**src/rtl/tile_frame_ctrl.sv**
```systemverilog
// Double-buffered board / next-tetromino store feeding the raster.
// Back buffer takes game writes; commits copy into the front buffer during vblank.
module tile_frame_ctrl #(
    parameter int         ROWS        = 20,
    parameter int         ROW_BITS    = 80,
    parameter int         NT_BITS     = 128,
    parameter logic [9:0] VBLANK_LINE = 10'd492
) (
    input  logic                       clk,
    input  logic                       rst,
    input  logic [0:9]                 vcnt,
    input  logic                       wr_en,
    input  logic [0:4]                 wr_row,
    input  logic [0:ROW_BITS-1]        wr_data,
    input  logic                       nt_wr_en,
    input  logic [0:NT_BITS-1]         nt_data,
    output logic                       wr_ready,
    input  logic                       commit_req,
    output logic                       commit_ack,
    output logic                       busy,
    output logic [0:ROWS*ROW_BITS-1]   tiles,
    output logic [0:NT_BITS-1]         next_tets
);

    typedef enum logic [1:0] {
        IDLE,
        ARMED,
        COPY,
        DONE
    } state_t;

    localparam logic [4:0] LAST_ROW = 5'(ROWS - 1);

    state_t state;
    state_t state_nx;

    logic [4:0] row_cnt;
    logic [4:0] row_cnt_nx;

    logic vb_q;
    logic vb_now;
    logic vb_edge;
    logic row_ok;
    logic copy_last;

    logic [0:ROW_BITS-1] back_rows  [ROWS];
    logic [0:NT_BITS-1]  back_nt;
    logic [0:ROW_BITS-1] front_rows [ROWS];
    logic [0:NT_BITS-1]  front_nt;

    assign vb_now    = (vcnt == VBLANK_LINE);
    assign vb_edge   = vb_now & ~vb_q;
    assign row_ok    = (wr_row <= LAST_ROW);
    assign copy_last = (row_cnt == LAST_ROW);

    always_comb begin
        state_nx   = state;
        row_cnt_nx = row_cnt;
        wr_ready   = 1'b0;
        commit_ack = 1'b0;
        busy       = 1'b1;
        unique case (state)
            IDLE: begin
                wr_ready = 1'b1;
                busy     = 1'b0;
                if (commit_req) begin
                    state_nx = ARMED;
                end
            end
            ARMED: begin
                if (vb_edge) begin
                    state_nx   = COPY;
                    row_cnt_nx = '0;
                end
            end
            COPY: begin
                // Counter parks at zero after the last row instead of wrapping.
                if (copy_last) begin
                    state_nx   = DONE;
                    row_cnt_nx = '0;
                end else begin
                    row_cnt_nx = row_cnt + 5'd1;
                end
            end
            DONE: begin
                wr_ready   = 1'b1;
                commit_ack = 1'b1;
                state_nx   = IDLE;
            end
            default: begin
                state_nx = IDLE;
            end
        endcase
    end

    always_ff @(posedge clk) begin
        if (rst) begin
            state   <= IDLE;
            row_cnt <= '0;
            vb_q    <= 1'b0;
        end else begin
            state   <= state_nx;
            row_cnt <= row_cnt_nx;
            vb_q    <= vb_now;
        end
    end

    always_ff @(posedge clk) begin
        if (rst) begin
            for (int i = 0; i < ROWS; i++) begin
                back_rows[i] <= '0;
            end
            back_nt <= '0;
        end else begin
            if (wr_ready && wr_en && row_ok) begin
                back_rows[wr_row] <= wr_data;
            end
            if (wr_ready && nt_wr_en) begin
                back_nt <= nt_data;
            end
        end
    end

    // Front side only moves while copying, one row per clock.
    always_ff @(posedge clk) begin
        if (rst) begin
            for (int i = 0; i < ROWS; i++) begin
                front_rows[i] <= '0;
            end
            front_nt <= '0;
        end else if (state == COPY) begin
            front_rows[row_cnt] <= back_rows[row_cnt];
            if (copy_last) begin
                front_nt <= back_nt;
            end
        end
    end

    for (genvar g = 0; g < ROWS; g++) begin : g_tiles
        assign tiles[g*ROW_BITS +: ROW_BITS] = front_rows[g];
    end

    assign next_tets = front_nt;

endmodule

```
**config.mk**
```make
export PLATFORM = asap7
export DESIGN_NAME = tile_frame_ctrl
export DESIGN_NICKNAME = d
export VERILOG_FILES = /design/src/rtl/tile_frame_ctrl.sv
export SDC_FILE = /design/constraint.sdc
export NUM_CORES = 2
export LEC_CHECK = 0
export ABC_AREA = 1
export BUFFER_PORTS_ARGS = -buffer_cell BUFx4_ASAP7_75t_R
export CAP_MARGIN = 20
export CORE_MARGIN = 1.2
export CORE_UTILIZATION = 35
export CORNER = BC
export DETAILED_ROUTE_END_ITERATION = 8
export GPL_TIMING_DRIVEN = 0
export SLEW_MARGIN = 20
export SYNTH_ARGS = -nofsm -noshare
export SYNTH_HDL_FRONTEND = slang
export SYNTH_SLANG_ARGS = --single-unit
export TNS_END_PERCENT = 100
```
**constraint.sdc**
```tcl
# times in ps, capacitances in fF
create_clock -name clk -period 350 [get_ports clk]
set_input_delay 87.5 -clock clk [delete_from_list [all_inputs] [get_ports clk]]
set_output_delay 87.5 -clock clk [all_outputs]
set_load 1 [all_outputs]
```
== After elaboration in Yosys (flattened, before gate mapping) ==
Memories as Yosys holds them, arrays and structs flattened. A register that Yosys moved wholly into a read port is not among the register bits.
Index checks and enable logic that the tools add are counted.

* Flip-flop bits (word level): 264
* Memory bits (writable): 3,200
* Output and inout port bits: 1,731
* Logic and storage cells: 56
* Memories kept: 2

* $add $sub $neg: 1
* Magnitude comparators: 1
* Eq/ne operators: 8
* Muxes and demuxes: 26
* Bitwise logic cells: 2
* Reductions and logical operators: 11

{| class="wikitable"
|+ Memory list
! name !! depth !! bits a word !! read ports !! clocked after Yosys merged registers in !! write ports !! RTL line !! text
|-
| back_rows || 20 || 80 || 1 || 1 || 20 || 46 || <nowiki>logic [0:ROW_BITS-1] back_rows [ROWS];</nowiki>
|-
| front_rows || 20 || 80 || 20 || 0 || 20 || 48 || <nowiki>logic [0:ROW_BITS-1] front_rows [ROWS];</nowiki>
|}

{| class="wikitable"
|+ Operator list
! operator !! count
|-
| $mux W80 || 2
|-
| $reduce_or A80 Y1 || 2
|-
| $mux W5 || 6
|-
| $mux W1 || 13
|-
| $eq A10 B9 Y1 const B || 1
|-
| $pmux W5 S2 || 1
|-
| $pmux W2 S4 || 1
|-
| $mux W2 || 3
|-
| $ne A2 B2 Y1 const B || 3
|-
| $add A5 B1 Y5 const B || 1
|-
| $eq A5 B5 Y1 const B || 1
|-
| $le A5 B5 Y1 const B || 1
|-
| $eq A2 B2 Y1 const B || 2
|-
| $reduce_and A2 Y1 || 2
|-
| $logic_and A1 B1 Y1 || 3
|-
| $reduce_and A3 Y1 || 1
|-
| $eq A2 B1 Y1 const B || 1
|-
| $logic_not A2 Y1 || 1
|-
| $reduce_bool A2 Y1 || 1
|-
| $reduce_or A2 Y1 || 1
|-
| $and A1 B1 Y1 || 1
|-
| $not A1 Y1 || 1
|}

== Longest topological paths before layout ==
* Depth in word-level cells: 10
* Depth in mapped cells: 12
* Depth with buffers taken out: 8

== Worst setup path after synthesis ==
Ideal clock, no wire load.

* Kind: input-to-reg
* Start point: input rst
* End point: memory front_rows[0][39] in the netlist's numbering
* Library setup time: 11.2 ps
* Data arrival time: 275.8 ps
* Required time: 338.8 ps
* Slack: 63.0 ps
* Stages: 12
* Buffers on the path: 5
* Cell sequence: BUFx3 INVx3 AND3x1 BUFx3 AND3x4 NAND2x1 BUFx2 AND2x2 BUFx3 BUFx3 NAND2x1 OAI21x1

{| class="wikitable"
|+ RTL lines
! item !! RTL line !! text
|-
| start, declared || 10 || <nowiki>input logic rst,</nowiki>
|-
| end, declared || 48 ||
|}

==> impl_metrics.json <==
{
  "core-area_sq_mm": 0.00663,
  "arrival_ps": 458,
  "synth_area_per_cell_sq_um": 0.138,
  "cts-root-buf": "BUFx16f",
  "synth_compound_area_share_pct": 25.7,
  "ys_seq_elements": 3469,
  "cts_max_path_buffers": 4,
  "insertion_delay_ps": 120,
  "cp.required_ps": 455,
  "drc": 0,
  "critPathMaxFanout": 10,
  "die_area_sq_mm": 0.00707,
  "rsz0062_at_grt": "yes",
  "power_density_mw_per_mm2": 12100,
  "worst_setup_hold_path_clk_slew_ps": 15,
  "synth_nets": 17195,
  "fin_crit_sh_pct": 101,
  "holdCritPathClass": "in -> reg",
  "ys_types": 30,
  "ioPinCount": 1959,
  "gp_congestion": 0.619,
  "overflow": 0,
  "max_freq_ghz": 2.83,
  "cpPeakStageDelay_ps": 61,
  "max-vdd-ir-drop_v": 0.00718,
  "swShare_pct": 25.0,
  "cts_sinks": 3469,
  "ant_nets": 0,
  "path_cells": "BUFx2, BUFx3, INVx3, AND3x1, BUFx3, AND3x1, AND2x2, NOR2x1, BUFx2, NAND2x1, OAI21x1",
  "first_pass_iters": 5,
  "synth_ff_type": "DFFHQNx1",
  "io_buffers": 1877,
  "p_comb_share_pct": 9.3,
  "vias": 169548,
  "cp-start-kind": "input pin",
  "setup_slack_ps": -3.71,
  "dp_hpwl_um": 69400,
  "min_delay_path_depth": 4,
  "r2r_slack_ps": -3,
  "die-height_um": 84.1,
  "synth.most_common_cell": "OAI21x1",
  "setup_violations": 12,
  "avgRoutedWirePerCell_um": 4.33,
  "grt_pass1_vias": 136063,
  "place_worst_setup_slack_ps": -105,
  "finalCriticalPeriod_ps": 354,
  "placement_rows": 301,
  "hold_start": "wr_data[39]",
  "dieWidth_um": 84.1,
  "yosys-top-cells-count": "3694 x OAI21x1, 3469 x DFFHQNx1, 3046 x NAND2x1",
  "skew_ps": 15.7,
  "p_switching_mw": 8.20,
  "routed_wl_um": 90200,
  "area_growth_pct": 16.3,
  "async_flop_share_pct": 0,
  "diodes": 0,
  "crit_path_top_delay_cell": "BUFx2",
  "cts_tree": "built",
  "worstMarginPinSlew_ps": 189,
  "power_frac_seq_pct": 46.4,
  "start_util_pct": 35.2,
  "synthXorXnorAreaFrac_pct": 0.00687,
  "ff2ff_path_depth": 10,
  "grt_max_degree": 26,
  "p_int_mw": 24.5,
  "violations": "negative setup slack",
  "reg2reg_to": "front_rows[17][18]",
  "fill_cells": 31758,
  "seq_area_frac_synth_pct": 43.3,
  "p_leak_nw": 1850,
  "drv_cap": 0,
  "nets": 19836,
  "slew_violations": 0,
  "p_total_mw": 32.7,
  "crit_type": "in -> reg",
  "synth-simple-area-share_pct": 20.5,
  "relSlewSlack_pct": 41.0,
  "seq_area_sq_mm": 0.00101,
  "synthAdderAreaFrac_pct": 0,
  "crit_path_end_kind": "flop",
  "grt_pass1_wl_um": 116000,
  "hold_end": "back_rows[4][40]",
  "track_usage_pct": 14.7,
  "synth.area.top_cells": "DFFHQNx1 43%, OAI21x1 18%, NAND2x1 11%, NAND3x1 4.4%, AOI21x1 4.3%",
  "synth_top_cell_by_area": "DFFHQNx1",
  "synth_top_area_share_pct": 43.3,
  "multi_input_area_sq_mm": 0.00108,
  "placed_area_sq_mm": 0.00256,
  "drt-initial-drc-count": 2587,
  "synth_comb_area_leader": "compound AO/OA/AOI/OAI gates",
  "clockPowerShare_pct": 44.3,
  "outcome": "finished with violations",
  "fin_area_sq_mm": 0.00271,
  "via_per_inst": 8.14,
  "synthCells": 16967,
  "report.final.hold_viol_count": 0,
  "drive_above_1_share_pct": 24.6,
  "yosys_warnings": 3,
  "cts_buffers": 191,
  "hold_ws_ps": 24.9,
  "syn_area_sq_mm": 0.00233,
  "htree_levels": 4
}
cell usage in the layout (no fill, tap or decap), types with 3 or more instances in the layout:
master / netlist / final
OAI21x1: 3694 / 3694
DFFHQNx1: 3469 / 3467
NAND2x1: 3046 / 3044
INVx1: 2191 / 2190
BUFx4: 12 / 1888
BUFx2: 995 / 1398
AOI21x1: 862 / 862
NAND3x1: 634 / 633
NOR2x1: 562 / 561
AO21x1: 400 / 400
BUFx3: 206 / 329
OA211x2: 257 / 257
BUFx6f: 206 / 237
BUFx24: 0 / 188
NAND3x2: 170 / 171
AND2x2: 99 / 99
BUFx12f: 88 / 94
BUFx4f: 7 / 74
AND3x1: 27 / 26
INVx3: 1 / 26
AOI211x1: 22 / 22
BUFx12: 0 / 22
BUFx16f: 0 / 17
INVx5: 0 / 8
BUFx5: 5 / 7
NOR2x2: 4 / 5
INVx6: 0 / 5
CKINVDCx5p33: 0 / 5
INVx8: 0 / 4
CKINVDCx12: 0 / 4
NAND2x2: 1 / 3
worst max-delay path: cells and delay by family:
family | cells | cell delay (ps)
simple gates | 5 | 148
buf+inv | 5 | 137
compound gates | 1 | 10
per-stage QoR:
step | util [%] | TNS, ps | std cells
global placement | 38.5 | -121445 | 19900
detailed placement | 38.5 | -122644 | 19900
floorplan | - | 0 | 16967
finish | 40.9 | -23.4 | 20819
CTS | 40.8 | -37.7 | 20798
global route | 40.9 | -82.8 | 20819
sequential cells by signal, summed over array words and instances, names as in the netlist, named ones only:
| name | cells |
|---|---|
| row_cnt | 5 |
| state | 2 |
| front_rows | 1600 |
| next_tets | 128 |
| vb_q | 1 |
| back_nt | 128 |
| back_rows | 1600 |
cell families (layout without fill, tap and decap cells):
group / count (synthesis) / count (layout)
AO/OA/AOI/OAI: 5235 / 5235
AND/OR/NAND/NOR: 4549 / 4549
buffers and inverters: 3713 / 6509
flip-flops: 3469 / 3469
XOR/XNOR: 1 / 1
cell type report:
| type | instances | share of cell area [%] |
|---|---|---|
| plain buffers | 1519 | 5.60 |
| clock buffers | 289 | 3.64 |
| inverters | 2194 | 3.54 |
| flip-flops and latches | 3469 | 37.3 |
| multi-input cells | 9785 | 39.8 |
| well taps | 1056 | 1.13 |
| repair buffers | 2448 | 8.64 |
| clock inverters | 59 | 0.384 |
how the worst max path moves through the flow:
stage	startpoint	to	slack [ps]
6_report	rst	front_rows[1][59]	-4
3_3_place_gp	rst	front_rows[1][68]	-105
3_5_place_dp	rst	front_rows[1][68]	-105
2_1_floorplan	rst	front_rows[0][39]	63
4_1_cts	state[0]	wr_ready	-11
5_1_grt	flop	front_rows[10][28]	-5
what timing repair did:
item,in CTS,in global routing
setup endpoints to repair,2046,1617
endpoints found under the hold margin,1718,0
gates resized for setup,136,151
hold buffers,535,0
setup buffers,15,17
pin swaps,3,3
cloned,0,4
power groups by stage:
| stage | Clock, mW | Combinational (mW) | Sequential, mW |
|---|---|---|---|
| final | 14.5 | 3.06 | 15.2 |
| after global routing | 14.9 | 3.12 | 15.2 |
| after CTS | 14.5 | 2.99 | 15.2 |
| after detailed placement | 0 | 2.81 | 15.7 |
| after global placement | 0 | 2.80 | 15.7 |
| after floorplan | 0 | 2.11 | 15.7 |
metal layers:
metal | track usage, % | wire, um | vias up
M1 | - | - | 58828
M2 | 31.7 | 32300 | 97375
M3 | 29.2 | 42200 | 11346
M4 | 7.74 | 12300 | 1935
M5 | 3.03 | 3230 | 52
M6 | 0.0355 | 78 | 12
M7 | 0 | 9 | -
No activity file was read; power rests on OpenSTA's default activity.
